File: config.mk
export PLATFORM = ihp-sg13g2
export DESIGN_NAME = cache_controller_gen2
export DESIGN_NICKNAME = d
export VERILOG_FILES = /design/src/rtl/cache_controller_gen2.sv
export SDC_FILE = /design/constraint.sdc
export NUM_CORES = 1
export LEC_CHECK = 0
export ABC_AREA = 0
export BUFFER_PORTS_ARGS = -buffer_cell sg13g2_buf_2
export CAP_MARGIN = 20
export CORE_ASPECT_RATIO = 1.2
export CORE_MARGIN = 35
export CORE_UTILIZATION = 45
export CTS_CLUSTER_SIZE = 7
export DETAILED_ROUTE_END_ITERATION = 7
export PLACE_DENSITY = 0.75
export RECOVER_POWER = 100
export SYNTH_ARGS = -nofsm -noshare
export SYNTH_HDL_FRONTEND = slang
export SYNTH_SLANG_ARGS = --single-unit
File: constraint.sdc
create_clock -name clk_i -period 1.8 [get_ports clk_i]
set_input_delay 0.27 -clock clk_i [delete_from_list [all_inputs] [get_ports clk_i]]
set_output_delay 0.27 -clock clk_i [all_outputs]
set_load 0.02 [all_outputs]
File: src/rtl/cache_controller_gen2.sv
// Set-associative cache control FSM: burst line fill/writeback, write-back or write-through
// policy, full-cache flush walk and hmem timeout abort. Strobes drive the tag/data/LRU datapath.
module cache_controller_gen2 #(
  parameter int unsigned WordsPerLine  = 4,
  parameter int unsigned NumSets       = 16,
  parameter int unsigned NumWays       = 2,
  parameter bit          WriteThrough  = 1'b0,
  parameter int unsigned TimeoutCycles = 64,
  localparam int unsigned WordW = (WordsPerLine > 1) ? $clog2(WordsPerLine) : 1,
  localparam int unsigned WalkW = (NumSets * NumWays > 1) ? $clog2(NumSets * NumWays) : 1
) (
  input  logic             clk_i,
  input  logic             reset_i,
  input  logic             req_valid_i,
  input  logic [1:0]       req_operation_i,
  output logic             req_fulfilled_o,
  output logic             req_error_o,
  output logic             hmem_req_valid_o,
  output logic [1:0]       hmem_req_operation_o,
  input  logic             hmem_req_fulfilled_i,
  output logic [WordW-1:0] word_index_o,
  input  logic             valid_block_match_i,
  input  logic             valid_dirty_bit_i,
  output logic             walk_active_o,
  output logic [WalkW-1:0] walk_index_o,
  output logic             perform_write_o,
  output logic             set_selected_dirty_bit_o,
  output logic             clear_selected_dirty_bit_o,
  output logic             clear_selected_valid_bit_o,
  output logic             finish_new_line_install_o,
  output logic             set_hmem_block_address_o,
  output logic             use_victim_tag_for_hmem_block_address_o,
  output logic             process_lru_counters_o,
  output logic             miss_recovery_mode_o,
  output logic             count_hit_o,
  output logic             count_miss_o,
  output logic             count_read_o,
  output logic             count_write_o
);

  localparam int unsigned Lines = NumSets * NumWays;
  localparam int unsigned ToW   = (TimeoutCycles > 0) ? $clog2(TimeoutCycles + 1) : 1;

  localparam logic [1:0] OpLoad     = 2'b00;
  localparam logic [1:0] OpStore    = 2'b01;
  localparam logic [1:0] OpClflush  = 2'b10;
  localparam logic [1:0] OpFlushAll = 2'b11;

  localparam logic [WordW-1:0] LastWord = WordW'(WordsPerLine - 1);
  localparam logic [WalkW-1:0] LastLine = WalkW'(Lines - 1);
  localparam logic [ToW-1:0]   ToLast   = (TimeoutCycles > 0) ? ToW'(TimeoutCycles - 1) : '0;

  typedef enum logic [2:0] {
    StIdle,
    StWriteback,
    StAllocate,
    StFlush,
    StWtStore,
    StWalkCheck,
    StWalkWb
  } state_e;

  state_e           state_q, state_d, prev_state_q;
  logic [WordW-1:0] word_q, word_d;
  logic [WalkW-1:0] walk_q, walk_d;
  logic [ToW-1:0]   to_q, to_d;

  logic hmem_active, in_burst, stalled, timeout, beat_last, walk_adv;

  assign hmem_active = state_q inside {StWriteback, StAllocate, StFlush, StWtStore, StWalkWb};
  assign in_burst    = state_q inside {StWriteback, StAllocate, StFlush, StWalkWb};
  assign stalled     = hmem_active && !hmem_req_fulfilled_i;
  assign timeout     = (TimeoutCycles != 0) && stalled && (to_q == ToLast);
  assign beat_last   = hmem_req_fulfilled_i && (word_q == LastWord);

  assign word_index_o = word_q;
  assign walk_index_o = walk_q;

  always_comb begin
    state_d  = state_q;
    word_d   = word_q;
    walk_d   = walk_q;
    walk_adv = 1'b0;

    req_fulfilled_o                         = 1'b0;
    req_error_o                             = 1'b0;
    hmem_req_valid_o                        = 1'b0;
    hmem_req_operation_o                    = OpLoad;
    walk_active_o                           = 1'b0;
    perform_write_o                         = 1'b0;
    set_selected_dirty_bit_o                = 1'b0;
    clear_selected_dirty_bit_o              = 1'b0;
    clear_selected_valid_bit_o              = 1'b0;
    finish_new_line_install_o               = 1'b0;
    set_hmem_block_address_o                = 1'b0;
    use_victim_tag_for_hmem_block_address_o = 1'b0;
    process_lru_counters_o                  = 1'b0;
    miss_recovery_mode_o                    = 1'b0;
    count_hit_o                             = 1'b0;
    count_miss_o                            = 1'b0;
    count_read_o                            = 1'b0;
    count_write_o                           = 1'b0;

    // Outputs stay quiet for the whole reset pulse, even with a request held on the port.
    if (!reset_i) begin
      case (state_q)
        StIdle: begin
          if (req_valid_i) begin
            unique case (req_operation_i)
              OpLoad, OpStore: begin
                if (valid_block_match_i) begin
                  // The re-lookup after a fill is not a genuine hit.
                  count_hit_o   = (prev_state_q != StAllocate);
                  count_read_o  = (req_operation_i == OpLoad);
                  count_write_o = (req_operation_i == OpStore);
                  if (req_operation_i == OpStore) begin
                    perform_write_o = 1'b1;
                    if (WriteThrough) begin
                      state_d = StWtStore;
                    end else begin
                      set_selected_dirty_bit_o = 1'b1;
                      req_fulfilled_o          = 1'b1;
                      process_lru_counters_o   = 1'b1;
                    end
                  end else begin
                    req_fulfilled_o        = 1'b1;
                    process_lru_counters_o = 1'b1;
                  end
                end else begin
                  count_miss_o             = 1'b1;
                  set_hmem_block_address_o = 1'b1;
                  if (valid_dirty_bit_i) begin
                    use_victim_tag_for_hmem_block_address_o = 1'b1;
                    state_d                                 = StWriteback;
                  end else begin
                    state_d = StAllocate;
                  end
                end
              end
              OpClflush: begin
                if (!valid_block_match_i) begin
                  req_fulfilled_o = 1'b1;
                end else if (!valid_dirty_bit_i) begin
                  clear_selected_valid_bit_o = 1'b1;
                  req_fulfilled_o            = 1'b1;
                end else begin
                  set_hmem_block_address_o                = 1'b1;
                  use_victim_tag_for_hmem_block_address_o = 1'b1;
                  state_d                                 = StFlush;
                end
              end
              OpFlushAll: begin
                walk_d  = '0;
                state_d = StWalkCheck;
              end
            endcase
          end
        end
        StWriteback: begin
          hmem_req_valid_o     = 1'b1;
          hmem_req_operation_o = OpStore;
          if (beat_last) begin
            clear_selected_dirty_bit_o = 1'b1;
            clear_selected_valid_bit_o = 1'b1;
            set_hmem_block_address_o   = 1'b1;
            state_d                    = StAllocate;
          end
        end
        StAllocate: begin
          hmem_req_valid_o     = 1'b1;
          perform_write_o      = 1'b1;
          miss_recovery_mode_o = 1'b1;
          if (beat_last) begin
            finish_new_line_install_o  = 1'b1;
            clear_selected_dirty_bit_o = 1'b1;
            process_lru_counters_o     = 1'b1;
            state_d                    = StIdle;
          end
        end
        StFlush: begin
          hmem_req_valid_o     = 1'b1;
          hmem_req_operation_o = OpStore;
          if (beat_last) begin
            clear_selected_dirty_bit_o = 1'b1;
            clear_selected_valid_bit_o = 1'b1;
            req_fulfilled_o            = 1'b1;
            state_d                    = StIdle;
          end
        end
        StWtStore: begin
          hmem_req_valid_o     = 1'b1;
          hmem_req_operation_o = OpStore;
          if (hmem_req_fulfilled_i) begin
            req_fulfilled_o        = 1'b1;
            process_lru_counters_o = 1'b1;
            state_d                = StIdle;
          end
        end
        StWalkCheck: begin
          walk_active_o = 1'b1;
          if (valid_dirty_bit_i) begin
            state_d = StWalkWb;
          end else begin
            clear_selected_valid_bit_o = 1'b1;
            walk_adv                   = 1'b1;
          end
        end
        StWalkWb: begin
          walk_active_o        = 1'b1;
          hmem_req_valid_o     = 1'b1;
          hmem_req_operation_o = OpStore;
          if (beat_last) begin
            clear_selected_dirty_bit_o = 1'b1;
            clear_selected_valid_bit_o = 1'b1;
            walk_adv                   = 1'b1;
          end
        end
        default: begin
          state_d                                 = state_e'(3'bxxx);
          req_fulfilled_o                         = 1'bx;
          req_error_o                             = 1'bx;
          hmem_req_valid_o                        = 1'bx;
          hmem_req_operation_o                    = 2'bxx;
          walk_active_o                           = 1'bx;
          perform_write_o                         = 1'bx;
          set_selected_dirty_bit_o                = 1'bx;
          clear_selected_dirty_bit_o              = 1'bx;
          clear_selected_valid_bit_o              = 1'bx;
          finish_new_line_install_o               = 1'bx;
          set_hmem_block_address_o                = 1'bx;
          use_victim_tag_for_hmem_block_address_o = 1'bx;
          process_lru_counters_o                  = 1'bx;
          miss_recovery_mode_o                    = 1'bx;
          count_hit_o                             = 1'bx;
          count_miss_o                            = 1'bx;
          count_read_o                            = 1'bx;
          count_write_o                           = 1'bx;
        end
      endcase

      if (walk_adv) begin
        if (walk_q == LastLine) begin
          req_fulfilled_o = 1'b1;
          walk_d          = '0;
          state_d         = StIdle;
        end else begin
          walk_d  = walk_q + 1'b1;
          state_d = StWalkCheck;
        end
      end

      if (in_burst && hmem_req_fulfilled_i) begin
        word_d = beat_last ? '0 : word_q + 1'b1;
      end

      // Abort: the selected line is dropped rather than retried.
      if (timeout) begin
        req_fulfilled_o            = 1'b1;
        req_error_o                = 1'b1;
        clear_selected_valid_bit_o = 1'b1;
        if (state_q == StAllocate) clear_selected_dirty_bit_o = 1'b1;
        word_d  = '0;
        walk_d  = '0;
        state_d = StIdle;
      end
    end
  end

  always_comb begin
    to_d = '0;
    if (stalled && (state_d == state_q)) to_d = to_q + 1'b1;
  end

  always_ff @(posedge clk_i or posedge reset_i) begin
    if (reset_i) begin
      state_q      <= StIdle;
      prev_state_q <= StIdle;
      word_q       <= '0;
      walk_q       <= '0;
      to_q         <= '0;
    end else begin
      state_q      <= state_d;
      prev_state_q <= state_q;
      word_q       <= word_d;
      walk_q       <= walk_d;
      to_q         <= to_d;
    end
  end

endmodule
==> results.cfg, run 1 <==
[status]
status = complete, no violations

[grt]
grt_overflow_total = 0
first_global_vias = 1416
grt_pass1_wl_um = 8956
grt_max_degree = 9
track_usage = 0.03710
antenna_found_initial = 0

[die]
core_um2 = 5153
die_w_um = 138.3
rows = 20
die_h_um = 151.9
die_area_um2 = 21010
initial_utilization = 0.4884
taps = 0
io_pins = 34

[clock_network]
cts_hold_buf = 0
clock-root-buffer = buf_4
cts.clk_slew.worst_paths_ps = 40
post-cts-setup-buffer-count = 0
htree_num_levels = 2
cts_sinks = 20
cts_resized = 0
clk_latency_ps = 190
cts_tree = done
numCtsBuffers = 5
clockBufferDepth = 2

[layout]
nNetsFinal = 241
area_growth_pct = 14.13
fillCellCount = 324
multi_input_area_um2 = 1375
antenna_cells = 0
drive_above_1_share = 0.05628
area.sequential_um2 = 979.8

[timing]
fin_skew_ps = 5.789
period_needed_ps = 1648
holdWs_ps = 281.9
hold_viol = 0
drv_fanout = 0
post-route-period-util = 0.9156
setup_viol = 0
tns_ps = 0
fmax_ghz = 0.6068
drv_slew = 0
worst_pin_slew_ps = 249.6
max_slew_margin = 0.9005
rsz0062_at_grt = no

[setup_path]
slowest_stage = dfrbpq_1
critical_path_class = flop to primary output
crit_top_cell = buf_1
crit_path_end_kind = primary output
crit_chain = buf_1 -> or2_1 -> nor2_1 -> and3_1 -> and2_1 -> nand2b_1 -> buf_1
crit_path_max_fanout = 8
slowest_delay_ps = 230
crit_arrival_ps = 1380
start_kind = flop
regToRegSetupSlack_ps = 420
required_ps = 1530

[detailed_routing]
drt_iter0_drc = 66
vias = 1386
wl_metal2_um = 3011
vias_per_cell = 6.000
drt-pass1-iter-count = 4
wl_metal4_um = 114
wl_metal3_um = 2547
drt-total-wl_um = 5673
wl_per_cell_um = 24.56
antenna_left = 0
drc_errors = 0

[job]
cap_viol_max_count = 0

[synthesis]
yosys_warnings = 1
synth_cells = 187
synth_fp_nets = 195
avgSynthCellArea_um2 = 13.46
ys_seq_elements = 20
synth_seq_area_share = 0.3894
synth_cell_types = 30
yosys-top-cells-count = dfrbpq_1, nor2_1, o21ai_1, nor3_1, inv_1
synth_ff_type = dfrbpq_1
ys_top_cells_by_area = dfrbpq_1, o21ai_1, nor3_1
yosysTopAreaCell = dfrbpq_1
synth_top_area_frac = 0.3894
synth_most_common_cell = dfrbpq_1
post_synth_instance_area_um2 = 2517

[power]
irDropWorstVdd_mv = 12.49
power.leakage_nw = 149.2
power_density_nw_per_um2 = 538.8

[worst_hold_path]
hp-class = flop to flop

[placed_design]
place_congestion = 0.5223
hpwl_um = 4748
io_buffers = 32
-- stage by stage --
stage                 util  power (W)  instance area, um2  std cells  worst slack [ps]
floorplan                -   0.001201                2517        187             181.5
global placement    0.5532   0.001377                2850        226             368.7
detailed placement  0.5532   0.001378                2850        226             309.3
CTS                 0.5673   0.001577                2923        231             172.1
global route        0.5574   0.001639                2872        231             19.39
finish              0.5574   0.001548                2872        231             152.0
-- cell type report --
cell class	instances	share of cell area
tie	1	0.002527
multi-input combinational	143	0.4788
clock buffer	5	0.02527
inverter	14	0.02653
sequential	20	0.3411
timing repair buffer	48	0.1257
-- placed cells by master, fill, tap and decap left out --
| cell type | instances |
|---|---|
| a22oi_1 | 4 |
| buf_1 | 41 |
| nor2_1 | 20 |
| and4_1 | 1 |
| or2_1 | 6 |
| nor4_2 | 1 |
| and3_1 | 3 |
| inv_1 | 14 |
| a221oi_1 | 2 |
| nor2b_1 | 7 |
| o21ai_1 | 19 |
| nand3_1 | 6 |
| nor4_1 | 3 |
| tielo | 1 |
| or4_1 | 1 |
| mux2_1 | 3 |
| buf_4 | 5 |
| buf_2 | 7 |
| a21o_1 | 2 |
| dfrbpq_1 | 20 |
| nor3_1 | 16 |
| and2_1 | 11 |
| nand4_1 | 1 |
| nand2b_1 | 6 |
| xor2_1 | 2 |
| nand2_1 | 11 |
| nand3b_1 | 2 |
| xnor2_1 | 4 |
| a21oi_1 | 12 |
-- kinds of logic after synthesis --
logic type | synth area share
xor+xnor | 0.03461
mux | 0.02163
buf+inv | 0.05984
simple gates | 0.3410
flops | 0.3894
compound gates | 0.1506
other cells | 0.002884
-- report_power, final --
part | total, W | internal (W) | switching [W]
Sequential | 0.000862 | 0.000772 | 0.0000900
Clock | 0.000198 | 0.000102 | 0.0000961
Combinational | 0.000488 | 0.000188 | 0.000300
-- critical path: cells and delay by family (launching register included) --
| family | cells | cell delay (ps) |
|---|---|---|
| flops | 1 | 230 |
| buf+inv | 2 | 290 |
| simple gates | 5 | 680 |
-- state kept, by name (all words and copies together), names as in the netlist --
signal        count
prev_state_q      3
state_q           3
to_q              7
walk_index_o      5
word_index_o      2
-- per-layer routing --
layer,vias to the layer above,track usage,part of all wire
Metal1,741,-,-
Metal2,621,0.09119,0.53
Metal3,24,0.06010,0.45
Metal4,0,0,0.020
Metal5,-,0,0
-- path summary, 6_finish.rpt --
check	startpoint	end	depth (start not counted)
worst max-delay path	state_q[1]	perform_write_o	7
worst min-delay path	state_q[2]	prev_state_q[2]	0
worst max register to register	state_q[2]	walk_index_o[2]	7
worst min register to register	state_q[2]	prev_state_q[2]	0
max in group asynchronous	reset_i	to_q[4]	5
min in group asynchronous	reset_i	word_index_o[1]	2
(Power assumes the default switching activity.)
==> inputs of run 2 (changes only) <==
--- a/config.mk
+++ b/config.mk
@@ -11,6 +11,7 @@
 export CORE_ASPECT_RATIO = 1.2
 export CORE_MARGIN = 35
 export CORE_UTILIZATION = 45
+export CTS_BUF_LIST = sg13g2_buf_4
 export CTS_CLUSTER_SIZE = 7
 export DETAILED_ROUTE_END_ITERATION = 7
 export PLACE_DENSITY = 0.75
==> constraint.sdc (replaced) <==
create_clock -name clk_i -period 2.1 [get_ports clk_i]
set_input_delay 0.315 -clock clk_i [delete_from_list [all_inputs] [get_ports clk_i]]
set_output_delay 0.315 -clock clk_i [all_outputs]
set_load 0.02 [all_outputs]
==> run 2 against run 1 <==
Compared with the run above: sequential share of layout area is 0.48 points higher; critical path type unchanged; worst setup slack better by 80 ps; wire length is 0.62% lower; highest routed layer unchanged; sequential power is 15% lower; final area is 1.4% lower; final cell count is 1.7% lower; clock power is 14% lower; first-iteration DRC count is 64% higher.
==> results.cfg, run 2 (synthesis gave the netlist of run 1 again) <==
[timing]
tns_ps = 0
drv_fanout = 0
drv_slew = 0
fin_skew_ps = 5.039
max_slew_margin = 0.8973
hold_viol = 0
setup_slack_ps = 232.0
holdWs_ps = 238.5
setup_viol = 0
worst_pin_slew_ps = 257.5
fmax_ghz = 0.5353
post-route-period-util = 0.8895
rsz0062_at_grt = no
period_needed_ps = 1868

[power]
power_density_nw_per_um2 = 467.5
irDropWorstVdd_mv = 2.819
power.leakage_nw = 147.9

[die]
initial_utilization = 0.4884
taps = 0
die_w_um = 138.3
die_area_um2 = 21010
die_h_um = 151.9
rows = 20
core_um2 = 5153
io_pins = 34

[job]
cap_viol_max_count = 0

[detailed_routing]
wl_metal2_um = 2964
wl_metal4_um = 128
vias = 1379
wl_metal3_um = 2545
drt-pass1-iter-count = 4
drt-total-wl_um = 5638
drc_errors = 0
antenna_left = 0
drt_iter0_drc = 108
wl_per_cell_um = 24.84
vias_per_cell = 6.075

[clock_network]
cts_tree = done
cts.clk_slew.worst_paths_ps = 40
cts_sinks = 20
cts_hold_buf = 0
htree_num_levels = 2
clock-root-buffer = buf_4
post-cts-setup-buffer-count = 0
clockBufferDepth = 2
numCtsBuffers = 5
clk_latency_ps = 190
cts_resized = 0

[layout]
fillCellCount = 338
area_growth_pct = 12.55
area.sequential_um2 = 979.8
mostFrequentLayoutCells = buf_1, nor2_1, dfrbpq_1
mostFrequentLayoutCell = buf_1
multi_input_area_um2 = 1364
drive_above_1_share = 0.05286
antenna_cells = 0
fin_area_um2 = 2832
nNetsFinal = 237
largest_register_ffs = 7
top_register = to_q

[setup_path]
crit_top_cell = a21oi_1
required_ps = 1780
crit_path_max_fanout = 8
crit_chain = buf_1 -> nand2_1 -> nor3_1 -> or2_1 -> a21oi_1 -> a21oi_1 -> buf_2
crit_path_end_kind = primary output
critical_path_class = flop to primary output
slowest_stage = dfrbpq_1
crit_arrival_ps = 1550
slowest_delay_ps = 250
start_kind = flop

[worst_hold_path]
hp-class = flop to flop

[grt]
grtUsagemetal2 = 0.08745
track_usage = 0.03609
grt_pass1_wl_um = 8546
grt_use_metal3 = 0.05944
grt_overflow_total = 0
grt_busiest_layer = Metal2
antenna_found_initial = 0
grt_use_metal4 = 0
grt_max_degree = 9
first_global_vias = 1327

[placed_design]
post-place-ws_ps = 444.1
io_buffers = 32
hpwl_um = 4738
place_area_um2 = 2821
place_congestion = 0.5203

[status]
status = complete, no violations
-- run 2: cell count changes in the layout (fill, tap and decap cells not counted) --
| cell | delta |
|---|---|
| nor4_1 | +1 |
| nor4_2 | -1 |
| buf_1 | -4 |
-- run 2: worst paths after layout --
kind | startpoint | end | slack [ps] | cells past startpoint
max in group asynchronous | reset_i | to_q[0] | 710 | 6
min in group asynchronous | reset_i | word_index_o[0] | 580 | 2
hold / removal | state_q[0] | prev_state_q[0] | 240 | 0
setup / recovery | state_q[2] | req_fulfilled_o | 230 | 7
hold reg to reg | state_q[0] | prev_state_q[0] | 240 | 0
setup reg to reg | state_q[2] | walk_index_o[3] | 580 | 7
-- run 2: layout make-up --
class,instances,share of cell area
Inverter,14,0.02691
Clock buffer,5,0.02562
Multi-Input combinational cell,143,0.4817
Tie cell,1,0.002562
Sequential cell,20,0.3459
Timing Repair Buffer,44,0.1172
-- run 2: critical path: cells and delay by family, from the launching register on --
family,cells,cell delay [ps]
AOI/OAI and AO/OA,2,190
buffers and inverters,2,300
DFF,1,250
and+or+nand+nor,3,620
-- run 2: stage by stage --
step / utilization / total power [W] / cells
after CTS: 0.5616 / 0.001348 / 227
final: 0.5496 / 0.001324 / 227
after detailed placement: 0.5475 / 0.001178 / 222
after global routing: 0.5496 / 0.001397 / 227
after global placement: 0.5475 / 0.001175 / 222
after floorplan: - / 0.001029 / 187
-- run 2: layer usage --
layer | share of wire | up-vias
Metal1 | - | 731
Metal2 | 0.53 | 620
Metal3 | 0.45 | 28
Metal4 | 0.023 | 0
Metal5 | 0 | -
-- run 2: power by group --
group / internal [W] / switching [W]
Clock: 0.0000874 / 0.0000832
Sequential: 0.000662 / 0.0000707
Combinational: 0.000159 / 0.000262
Total: 0.000908 / 0.000416
==> inputs of run 3 (changes only) <==
--- a/config.mk
+++ b/config.mk
@@ -14,6 +14,7 @@
 export CTS_BUF_LIST = sg13g2_buf_4
 export CTS_CLUSTER_SIZE = 7
 export DETAILED_ROUTE_END_ITERATION = 7
+export GPL_TIMING_DRIVEN = 0
 export PLACE_DENSITY = 0.75
 export RECOVER_POWER = 100
 export SYNTH_ARGS = -nofsm -noshare
==> run 3 against run 2 <==
Compared with the run above: combinational power grew 2%; critical path type unchanged; non-clock buffer count grew 6; sequential power is essentially flat; flip-flop and latch count is the same; largest power group unchanged; largest cell class unchanged; fmax shrank 2.9%; first-iteration DRC count shrank 28%.
==> results.cfg, run 3 (synthesis gave the netlist of run 1 again) <==
[status]
status = complete, no violations

[die]
io_pins = 34
die_w_um = 138.3
initial_utilization = 0.4884
die_h_um = 151.9
die_area_um2 = 21010
rows = 20
core_um2 = 5153
taps = 0

[timing]
fmax_ghz = 0.5196
holdWs_ps = 242.7
post-route-period-util = 0.9164
hold_viol = 0
worst_pin_slew_ps = 292.6
max_slew_margin = 0.8833
drv_fanout = 0
fin_skew_ps = 5.058
drv_slew = 0
rsz0062_at_grt = no
period_needed_ps = 1924
tns_ps = 0
setup_viol = 0

[power]
swShare = 0.3088
power.leakage_nw = 149.6
power.switching_w = 0.0004109
comb_power_share = 0.323
p_seq_frac = 0.551
irDropWorstVdd_mv = 4.659
p_total_w = 0.001331
power_density_nw_per_um2 = 461.2
intPower_w = 0.0009195
pwr-share-clk = 0.126

[clock_network]
clk_latency_ps = 190
cts_tree = done
numCtsBuffers = 5
cts.clk_slew.worst_paths_ps = 40
htree_num_levels = 2
post-cts-setup-buffer-count = 0
clock-root-buffer = buf_4
clockBufferDepth = 2
cts_hold_buf = 0
cts_sinks = 20
cts_resized = 0

[placed_design]
place_congestion = 0.5259
io_buffers = 31
place_inst = 228
hpwl_um = 4703

[detailed_routing]
maxUsedRoutingLayer = Metal5
wl_per_cell_um = 24.83
vias_per_cell = 6.073
drt-total-wl_um = 5785
antenna_left = 0
wl_metal3_um = 2583
vias = 1415
drc_errors = 0
drt_iter0_drc = 78
wl_metal4_um = 243
drt-pass1-iter-count = 4
wl_metal2_um = 2924

[setup_path]
crit_arrival_ps = 1610
crit_path_max_fanout = 8
critical_path_class = flop to primary output
r2r-start = state_q[0]
setup.worst_path.start = state_q[0]
start_kind = flop
crit_path_end_kind = primary output
required_ps = 1780

[layout]
antenna_cells = 0
mostFrequentLayoutCells = buf_1, nor2_1, dfrbpq_1
area_growth_pct = 14.64
mostFrequentLayoutCell = buf_1
area.sequential_um2 = 979.8
drive_above_1_share = 0.06009
multi_input_area_um2 = 1364
top_register = to_q
stdcell_count = 233
largest_register_ffs = 7
fillCellCount = 321
nNetsFinal = 243

[grt]
first_global_vias = 1332
grt_overflow_total = 0
grt_pass1_wl_um = 8647
grt_max_degree = 9
antenna_found_initial = 0
track_usage = 0.03659

[job]
cap_viol_max_count = 0

[worst_hold_path]
min_from = state_q[0]
hp-class = flop to flop
-- run 3: changes by cell type in the layout (fill, tap and decap cells not counted) --
cell / before / now
buf_1: 37 / 41
buf_2: 7 / 8
buf_4: 5 / 6
-- run 3: layout make-up --
type,count,share of cell area
buffer,9,0.02579
clock buffer,5,0.02516
inverter,14,0.02642
multi-input combinational,143,0.4730
sequential,20,0.3396
tie,1,0.002516
timing repair buffer,41,0.1075
-- run 3: stage by stage --
step | util | setup slack (ps) | cell area (um2)
after floorplan | - | 391.5 | 2517
after global placement | 0.5430 | 141.9 | 2798
after detailed placement | 0.5570 | 369.1 | 2870
after CTS | 0.5711 | 206.4 | 2943
after global routing | 0.5599 | 39.00 | 2885
final | 0.5599 | 175.6 | 2885
-- run 3: critical path, stage by stage, from the launching register on --
cell and delay (ps):
dfrbpq_1 200, buf_4 90, buf_1 130, a21o_1 140
nor4_1 270, buf_1 230, nor3_1 110, nand3_1 60
and2_1 90, buf_2 100
-- run 3: power by group through the flow --
stage	Sequential [W]	Combinational, W	Clock, W
6_report	0.000734	0.000429	0.000167
3_5_place_dp	0.000741	0.000447	0
5_1_grt	0.000747	0.000468	0.000188
3_3_place_gp	0.000740	0.000434	0
2_1_floorplan	0.000760	0.000269	0
4_1_cts	0.000737	0.000449	0.000176
-- run 3: final timing paths --
| kind | endpoint | slack, ps | depth (start not counted) |
|---|---|---|---|
| worst min-delay path | prev_state_q[0] | 240 | 0 |
| worst min register to register | prev_state_q[0] | 240 | 0 |
| max in group asynchronous | to_q[2] | 1000 | 5 |
| worst max register to register | walk_index_o[1] | 540 | 8 |
| worst max-delay path | clear_selected_valid_bit_o | 180 | 9 |
| min in group asynchronous | state_q[1] | 750 | 4 |
-- run 3: layer usage --
metal   track usage  up-vias
Metal1            -      744
Metal2      0.08787      620
Metal3      0.06092       48
Metal4            0        3
Metal5            0        -
